The PDK used here is IHP SG13G2 with a modified .lib file: the timing, capacitance and power values were changed, while the .lef, .gds and wire RC files are unchanged. All results below are for the modified .lib, and differ from what the original PDK gives.

## config.mk

```make
export PLATFORM = ihp-sg13g2
export DESIGN_NAME = hazard_ctrl
export DESIGN_NICKNAME = d
export VERILOG_FILES = /design/src/rtl/hazard_ctrl.sv
export SDC_FILE = /design/constraint.sdc
export NUM_CORES = 1
export LEC_CHECK = 0
export BUFFER_PORTS_ARGS = -buffer_cell sg13g2_buf_2
export CORE_ASPECT_RATIO = 1.2
export CORE_MARGIN = 24
export CORE_UTILIZATION = 47
export DETAILED_ROUTE_END_ITERATION = 10
export LIB_FILES = /design/modified/sg13g2_stdcell_typ_1p20V_25C.lib
export PLACE_DENSITY = 0.71
export SLEW_MARGIN = 20
export SYNTH_ARGS = -nofsm -noshare
export SYNTH_HDL_FRONTEND = slang
export SYNTH_SLANG_ARGS = --single-unit
```

## constraint.sdc

```tcl
create_clock -name clk -period 3.6 [get_ports clk]
set_input_delay 0.72 -clock clk [delete_from_list [all_inputs] [get_ports clk]]
set_output_delay 0.72 -clock clk [all_outputs]
set_load 0.01 [all_outputs]
```

## src/rtl/hazard_ctrl.sv

```systemverilog
// hazard_ctrl: decode-stage interlock -- RAW bubbles, taken-branch IF/ID flush and halt drain.
// Keeps saturating counters of bubbles inserted and flush cycles issued.
module hazard_ctrl #(
  parameter int FLUSH_CYC = 1,
  parameter int DRAIN_CYC = 3,
  parameter int CNT_W     = 16
) (
  input  logic             clk,
  input  logic             rst,
  input  logic [2:0]       id_rs,
  input  logic [2:0]       id_rt,
  input  logic             id_rs_used,
  input  logic             id_rt_used,
  input  logic             id_valid,
  input  logic [2:0]       ex_rd,
  input  logic             ex_regwrt,
  input  logic [2:0]       mem_rd,
  input  logic             mem_regwrt,
  input  logic             branch_taken,
  input  logic             halt_dec,
  output logic             NOP_mech,
  output logic             pc_stall,
  output logic             ifid_hold,
  output logic             ifid_flush,
  output logic             halted,
  output logic [CNT_W-1:0] stall_count,
  output logic [CNT_W-1:0] flush_count
);

  typedef enum logic [2:0] {
    ST_RUN    = 3'd0,
    ST_STALL  = 3'd1,
    ST_FLUSH  = 3'd2,
    ST_DRAIN  = 3'd3,
    ST_HALTED = 3'd4
  } state_t;

  state_t           state_r, state_nxt_s;
  logic [2:0]       cnt_r, cnt_nxt_s;
  logic             halted_r;
  logic [CNT_W-1:0] stall_cnt_r, flush_cnt_r;
  logic             ex_hit_s, mem_hit_s, hazard_s;
  logic             nop_s, pc_stall_s, ifid_hold_s, ifid_flush_s, stall_inc_s;

  function automatic logic src_hit(input logic used, input logic [2:0] src,
                                   input logic wr, input logic [2:0] dst);
    return used & wr & (src == dst);
  endfunction

  function automatic logic [CNT_W-1:0] sat_inc(input logic [CNT_W-1:0] v, input logic en);
    if (en && (v != {CNT_W{1'b1}})) begin
      return v + CNT_W'(1);
    end else begin
      return v;
    end
  endfunction

  // RAW detection against the EX and MEM writers; R0 is an ordinary register here.
  always_comb begin
    ex_hit_s  = id_valid & (src_hit(id_rs_used, id_rs, ex_regwrt, ex_rd) |
                            src_hit(id_rt_used, id_rt, ex_regwrt, ex_rd));
    mem_hit_s = id_valid & (src_hit(id_rs_used, id_rs, mem_regwrt, mem_rd) |
                            src_hit(id_rt_used, id_rt, mem_regwrt, mem_rd));
    hazard_s  = ex_hit_s | mem_hit_s;
  end

  // Next-state and countdown selection; cnt holds the cycles left in the current mode.
  always_comb begin
    state_nxt_s = state_r;
    cnt_nxt_s   = cnt_r;
    case (state_r)
      ST_RUN: begin
        if (hazard_s) begin
          if (ex_hit_s) begin
            state_nxt_s = ST_STALL;
            cnt_nxt_s   = 3'd1;
          end else begin
            state_nxt_s = ST_RUN;
            cnt_nxt_s   = 3'd0;
          end
        end else if (halt_dec) begin
          if (DRAIN_CYC == 1) begin
            state_nxt_s = ST_HALTED;
            cnt_nxt_s   = 3'd0;
          end else begin
            state_nxt_s = ST_DRAIN;
            cnt_nxt_s   = 3'(DRAIN_CYC - 1);
          end
        end else if (branch_taken && (FLUSH_CYC > 1)) begin
          state_nxt_s = ST_FLUSH;
          cnt_nxt_s   = 3'(FLUSH_CYC - 1);
        end else begin
          state_nxt_s = ST_RUN;
          cnt_nxt_s   = 3'd0;
        end
      end
      ST_STALL, ST_FLUSH: begin
        if (cnt_r <= 3'd1) begin
          state_nxt_s = ST_RUN;
          cnt_nxt_s   = 3'd0;
        end else begin
          state_nxt_s = state_r;
          cnt_nxt_s   = cnt_r - 3'd1;
        end
      end
      ST_DRAIN: begin
        if (cnt_r <= 3'd1) begin
          state_nxt_s = ST_HALTED;
          cnt_nxt_s   = 3'd0;
        end else begin
          state_nxt_s = ST_DRAIN;
          cnt_nxt_s   = cnt_r - 3'd1;
        end
      end
      ST_HALTED: begin
        state_nxt_s = ST_HALTED;
        cnt_nxt_s   = 3'd0;
      end
      default: begin
        state_nxt_s = ST_RUN;
        cnt_nxt_s   = 3'd0;
      end
    endcase
  end

  // Pipeline controls; held low while reset is asserted so reset reads as a clean RUN.
  always_comb begin
    nop_s        = 1'b0;
    pc_stall_s   = 1'b0;
    ifid_hold_s  = 1'b0;
    ifid_flush_s = 1'b0;
    if (rst) begin
      nop_s = 1'b0;
    end else begin
      case (state_r)
        ST_RUN: begin
          if (hazard_s) begin
            nop_s       = 1'b1;
            pc_stall_s  = 1'b1;
            ifid_hold_s = 1'b1;
          end else if (halt_dec) begin
            nop_s = 1'b0;
          end else begin
            ifid_flush_s = branch_taken;
          end
        end
        ST_STALL: begin
          nop_s       = 1'b1;
          pc_stall_s  = 1'b1;
          ifid_hold_s = 1'b1;
        end
        ST_FLUSH:  ifid_flush_s = 1'b1;
        ST_DRAIN: begin
          nop_s      = 1'b1;
          pc_stall_s = 1'b1;
        end
        ST_HALTED: begin
          nop_s       = 1'b1;
          pc_stall_s  = 1'b1;
          ifid_hold_s = 1'b1;
        end
        default: nop_s = 1'b0;
      endcase
    end
    stall_inc_s = nop_s & ((state_r == ST_RUN) | (state_r == ST_STALL));
  end

  // State, countdown, sticky halt flag and saturating performance counters.
  always_ff @(posedge clk) begin
    if (rst) begin
      state_r     <= ST_RUN;
      cnt_r       <= 3'd0;
      halted_r    <= 1'b0;
      stall_cnt_r <= '0;
      flush_cnt_r <= '0;
    end else begin
      state_r     <= state_nxt_s;
      cnt_r       <= cnt_nxt_s;
      halted_r    <= (state_nxt_s == ST_HALTED);
      stall_cnt_r <= sat_inc(stall_cnt_r, stall_inc_s);
      flush_cnt_r <= sat_inc(flush_cnt_r, ifid_flush_s);
    end
  end

  assign NOP_mech    = nop_s;
  assign pc_stall    = pc_stall_s;
  assign ifid_hold   = ifid_hold_s;
  assign ifid_flush  = ifid_flush_s;
  assign halted      = halted_r;
  assign stall_count = stall_cnt_r;
  assign flush_count = flush_cnt_r;

endmodule
```

## ihp-sg13g2_excerpts/config.mk

```make
# Some lines of ihp-sg13g2/config.mk
# A value set with ?= is a default, which the design's own settings replace.
export DONT_USE_CELLS += \
sg13g2_lgcp_1 \
sg13g2_sighold \
sg13g2_slgcp_1 \
sg13g2_dfrbp_2
export MIN_ROUTING_LAYER    ?= Metal2
export MAX_ROUTING_LAYER    ?= Metal5
```

## ihp-sg13g2_excerpts/tech.lef

```lef
# Some lines of ihp-sg13g2/lef/sg13g2_tech.lef
LAYER Metal2
  TYPE ROUTING ;
  DIRECTION VERTICAL ;
  PITCH 0.48 ;
  WIDTH 0.20 ;
END Metal2
LAYER Metal3
  TYPE ROUTING ;
  DIRECTION HORIZONTAL ;
  PITCH 0.42 ;
  WIDTH 0.20 ;
END Metal3
LAYER Metal4
  TYPE ROUTING ;
  DIRECTION VERTICAL ;
  PITCH 0.48 ;
  WIDTH 0.20 ;
END Metal4
LAYER Metal5
  TYPE ROUTING ;
  DIRECTION HORIZONTAL ;
  PITCH 0.42 ;
  WIDTH 0.20 ;
END Metal5
# Some lines of ihp-sg13g2/lef/sg13g2_stdcell.lef
SITE CoreSite
  CLASS CORE ;
  SIZE 0.48 BY 3.78 ;
END CoreSite
```

## ihp-sg13g2_excerpts/setRC.tcl

```tcl
# Some lines of ihp-sg13g2/setRC.tcl
# Resistance in kohm and capacitance in pF, per um of wire. Final timing uses extracted values instead.
set_layer_rc -layer Metal2 -resistance 2.53519E-03 -capacitance 1.69121E-04
set_layer_rc -layer Metal3 -resistance 1.54329E-03 -capacitance 1.82832E-04
set_layer_rc -layer Metal4 -resistance 6.31424E-04 -capacitance 1.66454E-04
set_layer_rc -layer Metal5 -resistance 6.84051E-04 -capacitance 8.57431E-05
set_wire_rc -signal -resistance 2.07259E-03 -capacitance 1.73072E-04
set_wire_rc -clock -resistance 2.48603E-03 -capacitance 1.44812E-04
```

## ihp-sg13g2_excerpts/modified/cells.lib

```liberty
/* modified .lib (not the original values) */
/* An excerpt, not the whole library; the values are the modified ones that the flow read. It holds,
   for a selection of cell families, the type with the most instances after synthesis of run 1. Some
   cells of the worst setup path after layout of run 1 are included. Some of that path's arcs have
   their delay table, with only the index points near the path's slews and loads. Where several
   tables fit an arc's edges, the slowest sets its delay; tables that set no delay on this path are
   left out. Further tables are examples, with their first few index points only. Everything else is
   left out. */
/* /design/modified/sg13g2_stdcell_typ_1p20V_25C.lib (modified) */
library (sg13g2_stdcell_typ_1p20V_25C) {
  delay_model : table_lookup;
  capacitive_load_unit (1,pf);
  leakage_power_unit : "1pW";
  time_unit : "1ns";
  voltage_unit : "1V";
  nom_voltage : 1.2;
  power_lut_template (POWER_7x7ds1) {
    variable_1 : input_transition_time;
    variable_2 : total_output_net_capacitance;
  }
  lu_table_template (TIMING_DELAY_7x7ds1) {
    variable_1 : input_net_transition;
    variable_2 : total_output_net_capacitance;
  }
  power_lut_template (passive_POWER_7x1ds1) {
    variable_1 : input_transition_time;
  }
  cell (sg13g2_a21oi_1) {
    area : 9.072;
    cell_leakage_power : 127.069;
    pin (Y) {
      direction : "output";
      function : "!((A1*A2)+B1)";
      timing () {
        related_pin : "A2";
        timing_sense : negative_unate;
        timing_type : combinational;
        cell_rise (TIMING_DELAY_7x7ds1) {
          index_1 ("0.174, 0.3294, 0.6408");
          index_2 ("0.001, 0.0234");
          values ( \
            "0.178242, 0.440507", \
            "0.217801, 0.527871", \
            "0.266286, 0.668151" \
          );
        }
      }
    }
    pin (A1) {
      direction : "input";
      capacitance : 0.00268239;
      rise_capacitance : 0.00265747;
      fall_capacitance : 0.00270731;
    }
    pin (A2) {
      direction : "input";
      capacitance : 0.00271405;
      rise_capacitance : 0.00275528;
      fall_capacitance : 0.00267281;
    }
    pin (B1) {
      direction : "input";
      capacitance : 0.00256168;
      rise_capacitance : 0.00262443;
      fall_capacitance : 0.00249893;
    }
  }
  cell (sg13g2_and2_1) {
    area : 9.072;
    cell_leakage_power : 119.721;
    pin (X) {
      direction : "output";
      function : "(A*B)";
      timing () {
        related_pin : "B";
        timing_sense : positive_unate;
        timing_type : combinational;
        cell_rise (TIMING_DELAY_7x7ds1) {
          index_1 ("0.0966, 0.174");
          index_2 ("0.001, 0.0234, 0.039");
          values ( \
            "0.123156, 0.207411, 0.260223", \
            "0.148661, 0.234365, 0.287246" \
          );
        }
      }
    }
    pin (A) {
      direction : "input";
      capacitance : 0.0019832;
      rise_capacitance : 0.00198461;
      fall_capacitance : 0.00198178;
    }
    pin (B) {
      direction : "input";
      capacitance : 0.00197817;
      rise_capacitance : 0.00201981;
      fall_capacitance : 0.00193654;
    }
  }
  cell (sg13g2_buf_1) {
    area : 7.2576;
    cell_leakage_power : 116.936;
    pin (X) {
      direction : "output";
      function : "A";
    }
    pin (A) {
      direction : "input";
      capacitance : 0.00264817;
      rise_capacitance : 0.00268249;
      fall_capacitance : 0.00261384;
    }
  }
  cell (sg13g2_buf_2) {
    area : 9.072;
    pin (X) {
      direction : "output";
      function : "A";
      timing () {
        related_pin : "A";
        timing_sense : positive_unate;
        timing_type : combinational;
        cell_rise (TIMING_DELAY_7x7ds1) {
          index_1 ("0.0186, 0.0966");
          index_2 ("0.001, 0.0468");
          values ( \
            "0.058311, 0.13125", \
            "0.0972487, 0.171312" \
          );
        }
      }
    }
    pin (A) {
      direction : "input";
      capacitance : 0.00306453;
      rise_capacitance : 0.00311571;
      fall_capacitance : 0.00301336;
    }
  }
  cell (sg13g2_dfrbpq_1) {
    area : 48.9888;
    cell_leakage_power : 433.939;
    pin (Q) {
      direction : "output";
      function : "IQ";
      timing () {
        related_pin : "CLK";
        timing_sense : non_unate;
        timing_type : rising_edge;
        cell_rise (TIMING_DELAY_7x7ds1) {
          index_1 ("0.0186, 0.0966, 0.174");
          index_2 ("0.001, 0.0234");
          values ( \
            "0.184448, 0.261436", \
            "0.228782, 0.306448", \
            "0.259071, 0.336595" \
          );
        }
      }
    }
    pin (CLK) {
      direction : "input";
      capacitance : 0.00224344;
      rise_capacitance : 0.00240517;
      fall_capacitance : 0.00205475;
      internal_power () {
        rise_power (passive_POWER_7x1ds1) {
          index_1 ("0.0186, 0.0966");
          values ( \
            "0.00706995, 0.00682272" \
          );
        }
      }
    }
    pin (D) {
      direction : "input";
      capacitance : 0.00114989;
      rise_capacitance : 0.00114172;
      fall_capacitance : 0.00115807;
    }
    pin (RESET_B) {
      direction : "input";
      capacitance : 0.00412019;
      rise_capacitance : 0.00412824;
      fall_capacitance : 0.00411349;
    }
    ff (IQ,IQN) {
      clear : "RESET_B'";
      clocked_on : "CLK";
      next_state : "D";
    }
  }
  cell (sg13g2_inv_1) {
    area : 5.4432;
    cell_leakage_power : 39.692;
    pin (Y) {
      direction : "output";
      function : "!(A)";
      timing () {
        related_pin : "A";
        timing_sense : negative_unate;
        timing_type : combinational;
        cell_rise (TIMING_DELAY_7x7ds1) {
          index_1 ("0.0186, 0.0966, 0.174");
          index_2 ("0.001, 0.0234, 0.039");
          values ( \
            "0.0207703, 0.0857459, 0.129418", \
            "0.0402317, 0.128653, 0.174065", \
            "0.0499539, 0.16264, 0.213349" \
          );
        }
      }
    }
    pin (A) {
      direction : "input";
      capacitance : 0.00229396;
      rise_capacitance : 0.00233536;
      fall_capacitance : 0.00225257;
    }
  }
  cell (sg13g2_mux2_1) {
    area : 18.144;
    cell_leakage_power : 157.657;
    pin (X) {
      direction : "output";
      function : "(!S*A0)+(S*A1)";
      timing () {
        related_pin : "A0";
        timing_sense : positive_unate;
        timing_type : combinational;
        cell_rise (TIMING_DELAY_7x7ds1) {
          index_1 ("0.0186, 0.0966");
          index_2 ("0.001, 0.0234, 0.039");
          values ( \
            "0.13764, 0.260673, 0.338008", \
            "0.199511, 0.323124, 0.400627" \
          );
        }
      }
      internal_power () {
        related_pin : "S";
        rise_power (POWER_7x7ds1) {
          index_1 ("0.0186, 0.0966, 0.174");
          index_2 ("0.001, 0.0234, 0.039");
          values ( \
            "0.00825986, 0.00860621, 0.00863123", \
            "0.00817674, 0.00850552, 0.00855867", \
            "0.00814835, 0.0084127, 0.00846876" \
          );
        }
      }
    }
    pin (A0) {
      direction : "input";
      capacitance : 0.00269713;
      rise_capacitance : 0.00273832;
      fall_capacitance : 0.00265594;
    }
    pin (A1) {
      direction : "input";
      capacitance : 0.00279807;
      rise_capacitance : 0.00283909;
      fall_capacitance : 0.00275705;
    }
    pin (S) {
      direction : "input";
      capacitance : 0.0048988;
      rise_capacitance : 0.00494369;
      fall_capacitance : 0.00485391;
    }
  }
  cell (sg13g2_nand4_1) {
    area : 10.8864;
    cell_leakage_power : 93.4032;
    pin (Y) {
      direction : "output";
      function : "!(A*B*C*D)";
      timing () {
        related_pin : "C";
        timing_sense : negative_unate;
        timing_type : combinational;
        cell_fall (TIMING_DELAY_7x7ds1) {
          index_1 ("0.0186, 0.0966");
          index_2 ("0.001, 0.0234");
          values ( \
            "0.112449, 0.365102", \
            "0.148873, 0.407685" \
          );
        }
      }
      internal_power () {
        related_pin : "D";
        rise_power (POWER_7x7ds1) {
          index_1 ("0.0186, 0.0966");
          index_2 ("0.001, 0.0234, 0.039");
          values ( \
            "0.0021097, 0.00207582, 0.0020734", \
            "0.00192694, 0.00200062, 0.00195452" \
          );
        }
      }
    }
    pin (A) {
      direction : "input";
      capacitance : 0.00287103;
      rise_capacitance : 0.00290247;
      fall_capacitance : 0.00283958;
    }
    pin (B) {
      direction : "input";
      capacitance : 0.00301034;
      rise_capacitance : 0.00310698;
      fall_capacitance : 0.00291369;
    }
    pin (C) {
      direction : "input";
      capacitance : 0.00302907;
      rise_capacitance : 0.00313842;
      fall_capacitance : 0.00291972;
    }
    pin (D) {
      direction : "input";
      capacitance : 0.00299934;
      rise_capacitance : 0.00312127;
      fall_capacitance : 0.00287742;
    }
  }
  cell (sg13g2_nor2_1) {
    area : 7.2576;
    cell_leakage_power : 71.3142;
    pin (Y) {
      direction : "output";
      function : "!(A+B)";
    }
    pin (A) {
      direction : "input";
      capacitance : 0.0026758;
      rise_capacitance : 0.00265072;
      fall_capacitance : 0.00270088;
    }
    pin (B) {
      direction : "input";
      capacitance : 0.00256877;
      rise_capacitance : 0.00263364;
      fall_capacitance : 0.0025039;
    }
  }
  cell (sg13g2_nor3_1) {
    area : 9.072;
    pin (Y) {
      direction : "output";
      function : "!(A+B+C)";
      timing () {
        related_pin : "B";
        timing_sense : negative_unate;
        timing_type : combinational;
        cell_fall (TIMING_DELAY_7x7ds1) {
          index_1 ("0.3294, 0.6408");
          index_2 ("0.001, 0.0234");
          values ( \
            "0.173853, 0.398295", \
            "0.225675, 0.543846" \
          );
        }
      }
    }
    pin (A) {
      direction : "input";
      capacitance : 0.00264966;
      rise_capacitance : 0.00261371;
      fall_capacitance : 0.0026856;
    }
    pin (B) {
      direction : "input";
      capacitance : 0.00265959;
      rise_capacitance : 0.00265113;
      fall_capacitance : 0.00266805;
    }
    pin (C) {
      direction : "input";
      capacitance : 0.00255091;
      rise_capacitance : 0.00261904;
      fall_capacitance : 0.00248278;
    }
  }
  cell (sg13g2_o21ai_1) {
    area : 9.072;
    cell_leakage_power : 108.91;
    pin (Y) {
      direction : "output";
      function : "!((A1+A2)*B1)";
      timing () {
        related_pin : "A2";
        timing_sense : negative_unate;
        timing_type : combinational;
        cell_rise (TIMING_DELAY_7x7ds1) {
          index_1 ("0.174, 0.3294");
          index_2 ("0.001, 0.0234");
          values ( \
            "0.158471, 0.418721", \
            "0.201956, 0.513178" \
          );
        }
      }
    }
    pin (A1) {
      direction : "input";
      capacitance : 0.00286582;
      rise_capacitance : 0.00294455;
      fall_capacitance : 0.00278708;
    }
    pin (A2) {
      direction : "input";
      capacitance : 0.00283951;
      rise_capacitance : 0.00299841;
      fall_capacitance : 0.00268061;
    }
    pin (B1) {
      direction : "input";
      capacitance : 0.00272819;
      rise_capacitance : 0.00280468;
      fall_capacitance : 0.00265169;
    }
  }
  cell (sg13g2_or3_1) {
    area : 12.7008;
    cell_leakage_power : 76.8115;
    pin (X) {
      direction : "output";
      function : "(A+B+C)";
      timing () {
        related_pin : "A";
        timing_sense : positive_unate;
        timing_type : combinational;
        cell_rise (TIMING_DELAY_7x7ds1) {
          index_1 ("0.0186, 0.0966, 0.174");
          index_2 ("0.001, 0.0234, 0.039");
          values ( \
            "0.0819866, 0.16789, 0.223402", \
            "0.133911, 0.220316, 0.275777", \
            "0.169214, 0.257005, 0.312417" \
          );
        }
      }
    }
    pin (A) {
      direction : "input";
      capacitance : 0.00199756;
      rise_capacitance : 0.0020057;
      fall_capacitance : 0.00198942;
    }
    pin (B) {
      direction : "input";
      capacitance : 0.00194628;
      rise_capacitance : 0.00197457;
      fall_capacitance : 0.00191798;
    }
    pin (C) {
      direction : "input";
      capacitance : 0.00185037;
      rise_capacitance : 0.00192453;
      fall_capacitance : 0.00177622;
    }
  }
  cell (sg13g2_tiehi) {
    area : 7.2576;
    cell_leakage_power : 48.7755;
    pin (L_HI) {
      direction : "output";
      function : "1";
    }
  }
  cell (sg13g2_xnor2_1) {
    area : 14.5152;
    cell_leakage_power : 159.709;
    pin (Y) {
      direction : "output";
      function : "!(A^B)";
      timing () {
        related_pin : "A";
        timing_sense : positive_unate;
        timing_type : combinational;
        when : "B";
        cell_rise (TIMING_DELAY_7x7ds1) {
          index_1 ("0.0186, 0.0966, 0.174");
          index_2 ("0.001, 0.0234, 0.039");
          values ( \
            "0.0955315, 0.184583, 0.241252", \
            "0.136122, 0.226464, 0.283412", \
            "0.163888, 0.255684, 0.312853" \
          );
        }
      }
    }
    pin (A) {
      direction : "input";
      capacitance : 0.00517205;
      rise_capacitance : 0.00520258;
      fall_capacitance : 0.00514151;
    }
    pin (B) {
      direction : "input";
      capacitance : 0.00468125;
      rise_capacitance : 0.00470084;
      fall_capacitance : 0.00466165;
    }
  }
}
```

Results with the modified .lib:
# Yosys cells after proc, flatten, opt, wreduce, memory -nomap -nowiden
# Index checks and enable logic that the tools add are counted.
[classes]
mux = 19
eq_ne = 11
n_lt_le_gt_ge = 1
bitwise = 15
reduce_logical = 7
addsub = 3
[op_table]
columns = ["cell", "n"]
rows = [
  ["$add 16x1->16 const B", 2],
  ["$ne 16x16->1 const B", 2],
  ["$mux 3", 5],
  ["$eq 3x3->1", 4],
  ["$pmux 3 s4", 1],
  ["$and 1x1->1", 11],
  ["$mux 1", 7],
  ["$eq 3x2->1 const B", 2],
  ["$eq 3x3->1 const B", 2],
  ["$pmux 1 s2", 3],
  ["$pmux 3 s2", 1],
  ["$reduce_or 3->1", 2],
  ["$mux 2", 2],
  ["$or 1x1->1", 4],
  ["$reduce_or 2->1", 2],
  ["$eq 3x1->1 const B", 1],
  ["$le 3x1->1 const B", 1],
  ["$logic_not 3->1", 1],
  ["$sub 3x1->3 const B", 1],
  ["$logic_and 1x1->1", 2],
]
[totals]
reg_bits = 39
inputBits = 21
out_inout_bits = 37
elab_cells = 61

# Logic depth before layout (Yosys ltp)
# Gate-level depths: netlist of run 1.
[logic_depth]
word_depth = 10
depth_mapped = 8

# Least setup slack after synthesis of run 1
# No wires, ideal clock.
[synth_path]
path_type = "input -> output"
startpoint = "input ex_rd[0]"
endpoint = "output pc_stall"
arrival_time_ps = 1973
path_slack_ps = 907
path_stages = 7
cell_sequence = "xnor2_1 nand4_1 a21oi_1 nor3_1 o21ai_1 and2_1 buf_1"
[synth_between]
elab_chain_len = 8
word_cells_on_any_way = 10
[synth_lines]
columns = ["element", "line_no", "source"]
rows = [
  ["from (decl)", "15", "input logic [2:0] ex_rd,"],
  ["$eq 3x3->1", "47", "return used & wr & (src == dst);"],
  ["$and 1x1->1", "47", ""],
  ["$or 1x1->1 *", "60", "ex_hit_s = id_valid & (src_hit(id_rs_used, id_rs, ex_regwrt, ex_rd) |"],
  ["$and 1x1->1 *", "60", ""],
  ["$or 1x1->1 *", "64", "hazard_s = ex_hit_s | mem_hit_s;"],
  ["$mux 1 *", "137", "if (hazard_s) begin"],
  ["$pmux 1 s2 *", "-", ""],
  ["$mux 1 *", "132", "if (rst) begin"],
  ["to (decl)", "22", "output logic pc_stall,"],
]
# Mark *: on every way between the ends. The rest lies on a longest branch, timed or not.

# Worst setup path after layout of run 1
[layout_path]
startpoint = "input ex_rd[2]"
endpoint = "output NOP_mech"
[layout_between]
elab_chain_len = 8
word_cells_on_any_way = 10
[layout_lines]
columns = ["element", "line_no", "source"]
rows = [
  ["$eq 3x3->1", "47", ""],
  ["$and 1x1->1", "47", ""],
  ["$or 1x1->1 *", "60", ""],
  ["$and 1x1->1 *", "60", ""],
  ["$or 1x1->1 *", "64", ""],
  ["$mux 1 *", "-", ""],
  ["$pmux 1 s2 *", "135", "case (state_r)"],
  ["$mux 1 *", "-", ""],
  ["to (decl)", "21", "output logic NOP_mech,"],
]
# Marked as above.

# Use of the excerpt's cells after synthesis of run 1
[synth_cells_by_type]
columns = ["lib_cell", "n", "total_area_um2"]
rows = [
  ["dfrbpq_1", 38, 1861.6],
  ["nor2_1", 26, 188.7],
  ["a21oi_1", 25, 226.8],
  ["nand4_1", 23, 250.4],
  ["o21ai_1", 20, 181.4],
  ["inv_1", 15, 81.6],
  ["nor3_1", 14, 127.0],
  ["mux2_1", 13, 235.9],
  ["buf_1", 13, 94.3],
  ["xnor2_1", 12, 174.2],
  ["and2_1", 8, 72.6],
  ["or3_1", 7, 88.9],
  ["tiehi", 1, 7.3],
  ["other types (16)", 79, 805.6],
  ["total", 294, 4396.3],
]

# Slew, load and delay along the final worst setup path of run 1
# With extracted wires. A load is pins plus wire; the timer also models wire resistance, so a delay can differ from the table's value at that load.
[layout_launch]
path_type = "input -> output"
port_arrival_ns = 0.7200
[layout_path_arcs]
columns = ["lib_cell", "pins", "edges", "wire_delay_in_ns", "input_transition_ns", "output_load_pF", "arc_delay_ns"]
rows = [
  ["buf_2", "A to X", "rise to rise", 0.0001, 0.0001, 0.0126, 0.0675],
  ["xnor2_1", "A to Y", "rise to rise", 0.0001, 0.0369, 0.0052, 0.1216],
  ["nand4_1", "C to Y", "rise to fall", 0.0001, 0.0954, 0.0105, 0.2578],
  ["a21oi_1", "A2 to Y", "fall to rise", 0.0002, 0.2118, 0.0186, 0.4028],
  ["nor3_1", "B to Y", "rise to fall", 0.0002, 0.3376, 0.0107, 0.2738],
  ["o21ai_1", "A2 to Y", "fall to rise", 0.0001, 0.1882, 0.0030, 0.1865],
  ["and2_1", "B to X", "rise to rise", 0.0000, 0.1346, 0.0098, 0.1690],
  ["buf_2", "A to X", "rise to rise", 0.0001, 0.0670, 0.0151, 0.1051],
]
[layout_capture]
arrival_time_ns = 2.3050
required_time_ns = 2.8800
path_slack_ns = 0.5750

Results with the modified .lib:
==> results by group, run 1 <==
Power and ir drop
  – Max VDD drop: 858 uV
  – PwrDens: 110 nW/um^2
  – Pleak: 209 nW

Setup path
  – CP required: 2.88 ns
  – WP data arrival: 2.30 ns
  – Worst Path Max Fanout: 4
  – CP Class: input pin to output pin
  – Crit end category: output pin
  – CP Launch Type: input pin

Floorplan
  – Die height: 154 microns
  – Cell Rows: 27
  – Tap cells: 0
  – Starting Density: 0.490
  – Io pins: 58
  – Die Area: 21,000 sq um
  – Core area: 8960 sq um
  – Die Width: 136 microns

Final layout
  – Non-filler cells, final: 402
  – Layout area overhead: 21.6%
  – Nets@finish: 423
  – Diode count: 0
  – Fraction of layout cells with a size suffix above 1: 0.179

Clock network
  – Clk root buf: buf_4
  – Clock transition at the registers of the reported paths: 0.04 ns
  – Post-CTS Setup Inserts: 0
  – TritonCTS clock tree: done
  – Clock Latency Late Sink: 0.24 ns
  – Clk sinks: 38
  – CTS Buffer Depth: 2
  – # hold bufs at CTS: 0
  – TritonCTS buffer count: 9
  – # resized after CTS: 0
  – Htree depth: 3

Logic synthesis
  – Synth area leaders: dfrbpq_1 42%, nand4_1 5.7%, mux2_1 5.4%
  – Flops & latches, synth: 38
  – YS warnings: 1
  – Area share of the largest cell type after synthesis: 0.423
  – Register area share after synthesis: 0.423
  – Distinct cells, synth: 29
  – Mapped Cells: 294
  – Largest area contributor in the netlist: dfrbpq_1
  – Netlist Area Pre-Place: 4400 sq um
  – Syn Area/Cell: 15.0 sq um

STA
  – Worst-Margin Slew: 0.576 ns
  – Max-slew headroom: 0.770
  – Fin crit share: 0.840
  – Max-fanout violation count: 0
  – Setup TNS: 0 ns
  – Final Hold Fails: 0
  – Post-route minimum period: 3.02 ns
  – Peak Freq: 331 MHz
  – RSZ-0062 raised after global routing: no
  – Slew Viols, Final: 0
  – Final setup vio count: 0
  – Final Skew: 0.00580 ns

Global routing
  – Largest net degree at the start of global routing: 9
  – Total congestion overflow: 0
  – Vias in the first global route: 2,220
  – Initial antenna violation count: 0
  – First-pass GRT wire length: 14,200 microns
  – GRT Util Overall: 0.0611

Run status
  – Status: complete, no violations

Routing
  – Vias post-DR: 2,290
  – Drt pass-1 iters: 4
  – Remaining DRCs: 0
  – Final ANT Viol Nets: 0
  – Initial DRC count: 192
  – DRT Wirelength: 9040 microns
  – Drt wl/cell: 22.5 microns
  – Via/cell ratio: 5.70

Placement
  – Routability Congestion: 0.498
  – Placed cell count: 391
  – Post-DP HPWL: 7250 microns
  – I/O Buffers: 57

Min path
  – Hold Crit Class: flip-flop to flip-flop

Job
  – MaxCap Viol Count: 0
-- flip-flops by register name, summed over array words and instances, names as in the netlist --
register	flops
stall_count	16
flush_count	16
state_r	3
cnt_r	3
-- synthesized netlist by cell type (all sizes together) --
master / count
or4: 1
and3: 1
inv: 15
nand2: 15
nor2b: 16
a21o: 3
nor3: 18
nor4: 4
nand3: 17
dfrbpq: 38
a21oi: 25
o21ai: 20
nor2: 26
nand3b: 3
a221oi: 2
and4: 4
a22oi: 1
tiehi: 1
xnor2: 12
or3: 7
and2: 8
nand2b: 3
mux2: 13
or2: 5
buf: 13
nand4: 23
-- power by group --
group          internal [W]  switching (W)  total (W)
clock network     0.0000494      0.0000912   0.000141
logic             0.0000201      0.0000473  0.0000675
registers          0.000371     0.00000634   0.000377
-- logic make-up (layout without fill, tap and decap cells) --
logic type,after synthesis,count (layout),synth area share
other cells,1,38,0.00165
mux,13,13,0.0537
flops,38,38,0.423
compound gates,51,51,0.111
simple gates,151,151,0.331
xor+xnor,12,12,0.0396
buf+inv,28,99,0.0400
-- worst max-delay path: stages --
cell,delay [ns]
buf_2,0.07
xnor2_1,0.12
nand4_1,0.26
a21oi_1,0.40
nor3_1,0.27
o21ai_1,0.19
and2_1,0.17
buf_2,0.11
-- routing by layer --
metal | wire (microns) | vias to the layer above | GRT usage | part of all wire
Metal1 | - | 1253 | - | -
Metal2 | 5370 | 996 | 0.175 | 0.59
Metal3 | 3460 | 41 | 0.0794 | 0.38
Metal4 | 209 | 0 | 0 | 0.023
Metal5 | 0 | - | 0 | 0
-- stage by stage --
stage | cell area (sq um) | hold WS [ns] | utilization | setup slack [ns] | total power [W]
finish | 5350 | 0.418 | 0.596 | 0.575 | 0.000585
CTS | 5350 | 0.425 | 0.596 | 0.590 | 0.000593
global route | 5350 | 0.447 | 0.596 | 0.448 | 0.000618
global placement | 5200 | 0.404 | 0.580 | 0.732 | 0.000446
detailed placement | 5200 | 0.410 | 0.580 | 0.591 | 0.000448
floorplan | 4660 | 0.371 | - | 0.907 | 0.000423
-- worst paths after layout --
| check | endpoint | slack, ns | from | depth (start not counted) |
|---|---|---|---|---|
| setup / recovery | NOP_mech | 0.58 | ex_rd[2] | 8 |
| setup reg to reg | stall_count[7]$_SDFFE_PP0P_ | 0.99 | stall_count[6]$_SDFFE_PP0P_ | 6 |
| hold / removal | cnt_r[2]$_SDFF_PP0_ | 0.42 | cnt_r[2]$_SDFF_PP0_ | 2 |
| hold reg to reg | cnt_r[2]$_SDFF_PP0_ | 0.42 | cnt_r[2]$_SDFF_PP0_ | 2 |
-- cells in the final DEF (no fill, tap or decap), drive strengths merged, types with 13 or more instances in the layout --
cell    count
buf        82
dfrbpq     38
tiehi      38
nor2       26
a21oi      25
nand4      23
o21ai      20
nor3       18
inv        17
nand3      17
nor2b      16
nand2      15
mux2       13
-- cell type report --
class / instances / area [sq um]
Clock buffer: 9 / 131
Tie cell: 38 / 276
Fill cell: 505 / 3620
Sequential cell: 38 / 1860
Inverter: 15 / 81.6
Clock inverter: 2 / 10.9
Multi-Input combinational cell: 227 / 2350
Timing Repair Buffer: 73 / 633
(Power assumes the default switching activity.)
==> run 2, diff against run 1 <==
Clock period 3.6 ns to 2.8 ns, I/O delays scaled along.
Results with the modified .lib:
==> run 2 against run 1 <==
  * Critical path depth unchanged
  * Global-route usage up 0.063 points
  * Sequential share of layout area down 0.22 points
  * Clock skew down 0.00057 ns
  * Non-clock buffer count up 4
  * Flip-flop and latch count unchanged
  * Die area unchanged
  * Clock power up 28%
  * Utilization up 0.38 points
  * Critical endpoint is now pc_stall
  * Highest routed layer unchanged
==> results by group, run 2 (synthesis results as in run 1) <==
Run status
  – Status: complete, no violations

Clock network
  – CTS Buffer Depth: 2
  – # hold bufs at CTS: 0
  – Htree depth: 3
  – Clk sinks: 38
  – Clock Latency Late Sink: 0.24 ns
  – Clock transition at the registers of the reported paths: 0.04 ns
  – # resized after CTS: 0
  – Clk root buf: buf_4
  – TritonCTS clock tree: done
  – Post-CTS Setup Inserts: 0
  – TritonCTS buffer count: 9

Min path
  – Hold Path Stages: 2
  – Hold Crit Class: flip-flop to flip-flop

Routing
  – Final ANT Viol Nets: 0
  – Via/cell ratio: 5.72
  – Vias post-DR: 2,324
  – Metal2 WL: 5360 microns
  – Remaining DRCs: 0
  – Initial DRC count: 154
  – DRT Wirelength: 9060 microns
  – Drt wl/cell: 22.3 microns
  – Metal4 Routed Length: 180 microns
  – Metal3 WL: 3520 microns
  – Drt pass-1 iters: 4

Setup path
  – CP required: 2.24 ns
  – CP Class: input pin to output pin
  – WP data arrival: 2.03 ns
  – CP dominant cell by count: buf_2
  – CP max-delay cell: a21oi_1
  – CP Launch Type: input pin
  – Worst Path Max Fanout: 3
  – Max stage delay on crit path: 0.33 ns
  – Crit end category: output pin
  – CP cell instances: buf_2, xnor2_1, nand4_1, a21oi_1, nor3_1, o21ai_1, and2_1, buf_2
  – FF-to-FF path depth: 6

STA
  – Post-route minimum period: 2.59 ns
  – Max-slew headroom: 0.784
  – Worst-Margin Slew: 0.542 ns
  – RSZ-0062 raised after global routing: no
  – Setup TNS: 0 ns
  – Final Skew: 0.00522 ns
  – Slew Viols, Final: 0
  – Peak Freq: 387 MHz
  – Final setup vio count: 0
  – Fin crit share: 0.924
  – Final Hold Fails: 0
  – Max-fanout violation count: 0

Floorplan
  – Cell Rows: 27
  – Die Width: 136 microns
  – Io pins: 58
  – Core area: 8960 sq um
  – Die height: 154 microns
  – Starting Density: 0.490
  – Die Area: 21,000 sq um
  – Tap cells: 0

Power and ir drop
  – PwrDens: 140 nW/um^2
  – Max VDD drop: 1020 uV
  – Pleak: 207 nW
  – Power consumption: 0.000753 W

Placement
  – Routability Congestion: 0.498
  – Post-DP HPWL: 7290 microns
  – I/O Buffers: 57

Final layout
  – Diode count: 0
  – Commonest cells after routing, fill and taps aside: 57 x buf_2, 38 x dfrbpq_1, 38 x tiehi
  – Layout area overhead: 22.4%
  – Nets@finish: 427
  – Fraction of layout cells with a size suffix above 1: 0.180
  – Register area: 1860 sq um
  – Filler cells: 509
  – Area of the multi-input gates: 2360 sq um
  – Most common cell after layout, fill and taps aside: buf_2

Global routing
  – First-pass GRT wire length: 14,600 microns
  – Vias in the first global route: 2,249
  – Initial antenna violation count: 0
  – GRT Util Overall: 0.0617
  – Largest net degree at the start of global routing: 9
  – Total congestion overflow: 0

Job
  – MaxCap Viol Count: 0
-- run 2: cell types whose count changed in the layout (fill, tap and decap cells not counted) --
cell     change
a21oi_1      -1
a21oi_2      +1
buf_1        +4
-- run 2: cell type report --
cell class | instances | share of cell area
multi-input combinational | 227 | 0.438
sequential | 38 | 0.346
timing repair buffer | 77 | 0.123
tie | 38 | 0.0513
clock buffer | 9 | 0.0243
inverter | 15 | 0.0152
clock inverter | 2 | 0.00202
-- run 2: path summary, 6_finish.rpt --
| kind | from | end | slack (ns) |
|---|---|---|---|
| worst max-delay path | id_rt[2] | pc_stall | 0.21 |
| worst max register to register | stall_count[3]$_SDFFE_PP0P_ | stall_count[7]$_SDFFE_PP0P_ | 0.25 |
| worst min register to register | cnt_r[2]$_SDFF_PP0_ | cnt_r[2]$_SDFF_PP0_ | 0.43 |
| worst min-delay path | cnt_r[2]$_SDFF_PP0_ | cnt_r[2]$_SDFF_PP0_ | 0.43 |
-- run 2: stage by stage --
stage,utilization,setup WS (ns),std cells,cell area (sq um),hold WS [ns]
after global routing,0.600,0.0131,406,5380,0.474
after detailed placement,0.584,0.145,395,5230,0.415
after global placement,0.584,0.168,395,5230,0.408
final,0.600,0.213,406,5380,0.426
after CTS,0.599,0.139,406,5370,0.429
after floorplan,-,0.427,331,4660,0.371
-- run 2: metal layers --
metal / part of all wire / up-vias / GRT usage
Metal5: 0 / - / 0
Metal3: 0.39 / 31 / 0.0852
Metal2: 0.59 / 1035 / 0.170
Metal1: - / 1258 / -
Metal4: 0.020 / 0 / 0
-- run 2: where the power goes --
| part | internal [W] | total [W] | switching, W |
|---|---|---|---|
| registers | 0.000477 | 0.000485 | 0.00000819 |
| clock network | 0.0000635 | 0.000180 | 0.000117 |
| logic | 0.0000264 | 0.0000879 | 0.0000615 |
-- run 2: worst max-delay path: cells and delay by family --
| kind | cells | cell delay (ns) |
|---|---|---|
| buffers and inverters | 2 | 0.18 |
| AND/OR/NAND/NOR | 3 | 0.65 |
| XOR/XNOR | 1 | 0.12 |
| AO/OA/AOI/OAI | 2 | 0.51 |
==> run 3, diff against run 2 <==
Settings changed: BUFFER_PORTS_ARGS -buffer_cell sg13g2_buf_2 to -buffer_cell sg13g2_buf_4.
Results with the modified .lib:
==> run 3 against run 2 <==
  * Critical path depth unchanged
  * Non-clock buffer count unchanged
  * Clock skew down 0.00090 ns
  * Worst setup slack better by 0.032 ns
  * Utilization up 3.5 points
  * Register-to-register slack better by 0.13 ns
  * Cell area up 5.9%
  * Flip-flop and latch count unchanged
  * Die area unchanged
  * Clock-buffer cell count unchanged
  * Largest cell class unchanged
  * Largest power group unchanged
  * Highest routed layer is now Metal5
==> results by group, run 3 (synthesis results as in run 1) <==
Final layout
  – Layout area overhead: 29.6%
  – Commonest cells after routing, fill and taps aside: 66 x buf_4, 38 x dfrbpq_1, 38 x tiehi
  – Register area: 1860 sq um
  – Fin util: 0.635
  – Diode count: 0
  – Nets@finish: 427
  – Most common cell after layout, fill and taps aside: buf_4
  – Area of the multi-input gates: 2360 sq um
  – Final instance area: 5700 sq um
  – Fraction of layout cells with a size suffix above 1: 0.182
  – Filler cells: 496

Setup path
  – CP Launch Type: input pin
  – Max stage delay on crit path: 0.29 ns
  – Crit path max-delay family: simple AND/OR/NAND/NOR gates
  – Crit end category: output pin
  – CP dominant cell by count: buf_4
  – CP Class: input pin to output pin
  – Worst Path Max Fanout: 4
  – CP max-delay cell: a21oi_2
  – Buffers & Inverters on Critical Path: 2
  – CP cell instances: buf_4, xnor2_1, nand4_1, a21oi_2, nor3_1, o21ai_1, and2_1, buf_4
  – CP required: 2.24 ns
  – WP data arrival: 1.99 ns

STA
  – Fin crit share: 0.912
  – RSZ-0062 raised after global routing: no
  – Max-fanout violation count: 0
  – Slew Viols, Final: 0
  – Final Hold Fails: 0
  – Setup TNS: 0 ns
  – Post-route minimum period: 2.55 ns
  – Max-slew headroom: 0.771
  – Final setup vio count: 0
  – Peak Freq: 391 MHz
  – Final Skew: 0.00432 ns
  – Worst-Margin Slew: 0.574 ns
  – Setup slack after layout: 0.245 ns

Floorplan
  – Cell Rows: 27
  – Io pins: 58
  – Starting Density: 0.490
  – Tap cells: 0
  – Die Area: 21,000 sq um
  – Die Width: 136 microns
  – Core area: 8960 sq um
  – Die height: 154 microns

Routing
  – Drt wl/cell: 22.4 microns
  – Initial DRC count: 195
  – DRT Wirelength: 9110 microns
  – Drt pass-1 iters: 5
  – Via/cell ratio: 5.87
  – Metal2 WL: 5170 microns
  – Vias post-DR: 2,384
  – Metal4 Routed Length: 441 microns
  – Remaining DRCs: 0
  – Metal3 WL: 3490 microns
  – Final ANT Viol Nets: 0

Clock network
  – Clk sinks: 38
  – Clock Latency Late Sink: 0.24 ns
  – Htree depth: 3
  – Clk root buf: buf_4
  – # resized after CTS: 0
  – TritonCTS clock tree: done
  – # hold bufs at CTS: 0
  – CTS Buffer Depth: 2
  – Clock transition at the registers of the reported paths: 0.04 ns
  – TritonCTS buffer count: 9
  – Post-CTS Setup Inserts: 0

Placement
  – Post-DP HPWL: 7370 microns
  – I/O Buffers: 57
  – Placed inst area: 5540 sq um
  – Routability Congestion: 0.500
  – Pre-CTS WS: 0.115 ns

Global routing
  – First-pass GRT wire length: 14,500 microns
  – Vias in the first global route: 2,278
  – Initial antenna violation count: 0
  – Largest net degree at the start of global routing: 9
  – Total congestion overflow: 0
  – GRT Util Overall: 0.0625

Power and ir drop
  – PwrDens: 132 nW/um^2
  – Power consumption: 0.000754 W
  – Max VDD drop: 768 uV
  – Pleak: 202 nW

Min path
  – Hold Crit Class: flip-flop to flip-flop

Job
  – MaxCap Viol Count: 0

Run status
  – Status: complete, no violations
-- run 3: changes by cell type in the layout (fill, tap and decap cells not counted) --
cell	change
buf_4	+57
a21oi_1	-1
buf_2	-57
a21oi_2	+1
-- run 3: power by group --
group	switching, W	internal [W]	total (W)
clock	0.000111	0.0000634	0.000175
combinational	0.0000623	0.0000320	0.0000943
sequential	0.00000827	0.000477	0.000485
-- run 3: layout make-up --
| cell class | instances | share of cell area |
|---|---|---|
| sequential | 38 | 0.327 |
| timing repair buffer | 77 | 0.171 |
| tie | 38 | 0.0484 |
| clock buffer | 9 | 0.0229 |
| multi-input combinational | 227 | 0.415 |
| clock inverter | 2 | 0.00191 |
| inverter | 15 | 0.0143 |
-- run 3: worst paths after layout --
check | from | endpoint | slack (ns) | cells after the start
min | cnt_r[2]$_SDFF_PP0_ | cnt_r[2]$_SDFF_PP0_ | 0.44 | 2
min reg2reg | cnt_r[2]$_SDFF_PP0_ | cnt_r[2]$_SDFF_PP0_ | 0.44 | 2
max reg2reg | stall_count[5]$_SDFFE_PP0P_ | stall_count[5]$_SDFFE_PP0P_ | 0.38 | 6
max | ex_rd[1] | pc_stall | 0.25 | 8
-- run 3: through the flow --
stage / std cells / hold slack, ns
finish: 406 / 0.436
global route: 406 / 0.455
CTS: 406 / 0.438
detailed placement: 395 / 0.424
global placement: 395 / 0.402
floorplan: 331 / 0.371
-- run 3: tightest hold or removal path: cells and delay by family (launching register included) --
| family | cells | cell delay [ns] |
|---|---|---|
| compound gates | 1 | 0.07 |
| flops | 1 | 0.24 |
| simple gates | 1 | 0.08 |
-- run 3: routing by layer --
| metal | track usage | share of wire |
|---|---|---|
| Metal3 | 0.0853 | 0.38 |
| Metal2 | 0.174 | 0.57 |
| Metal5 | 0 | 0.00088 |
| Metal4 | 0 | 0.048 |
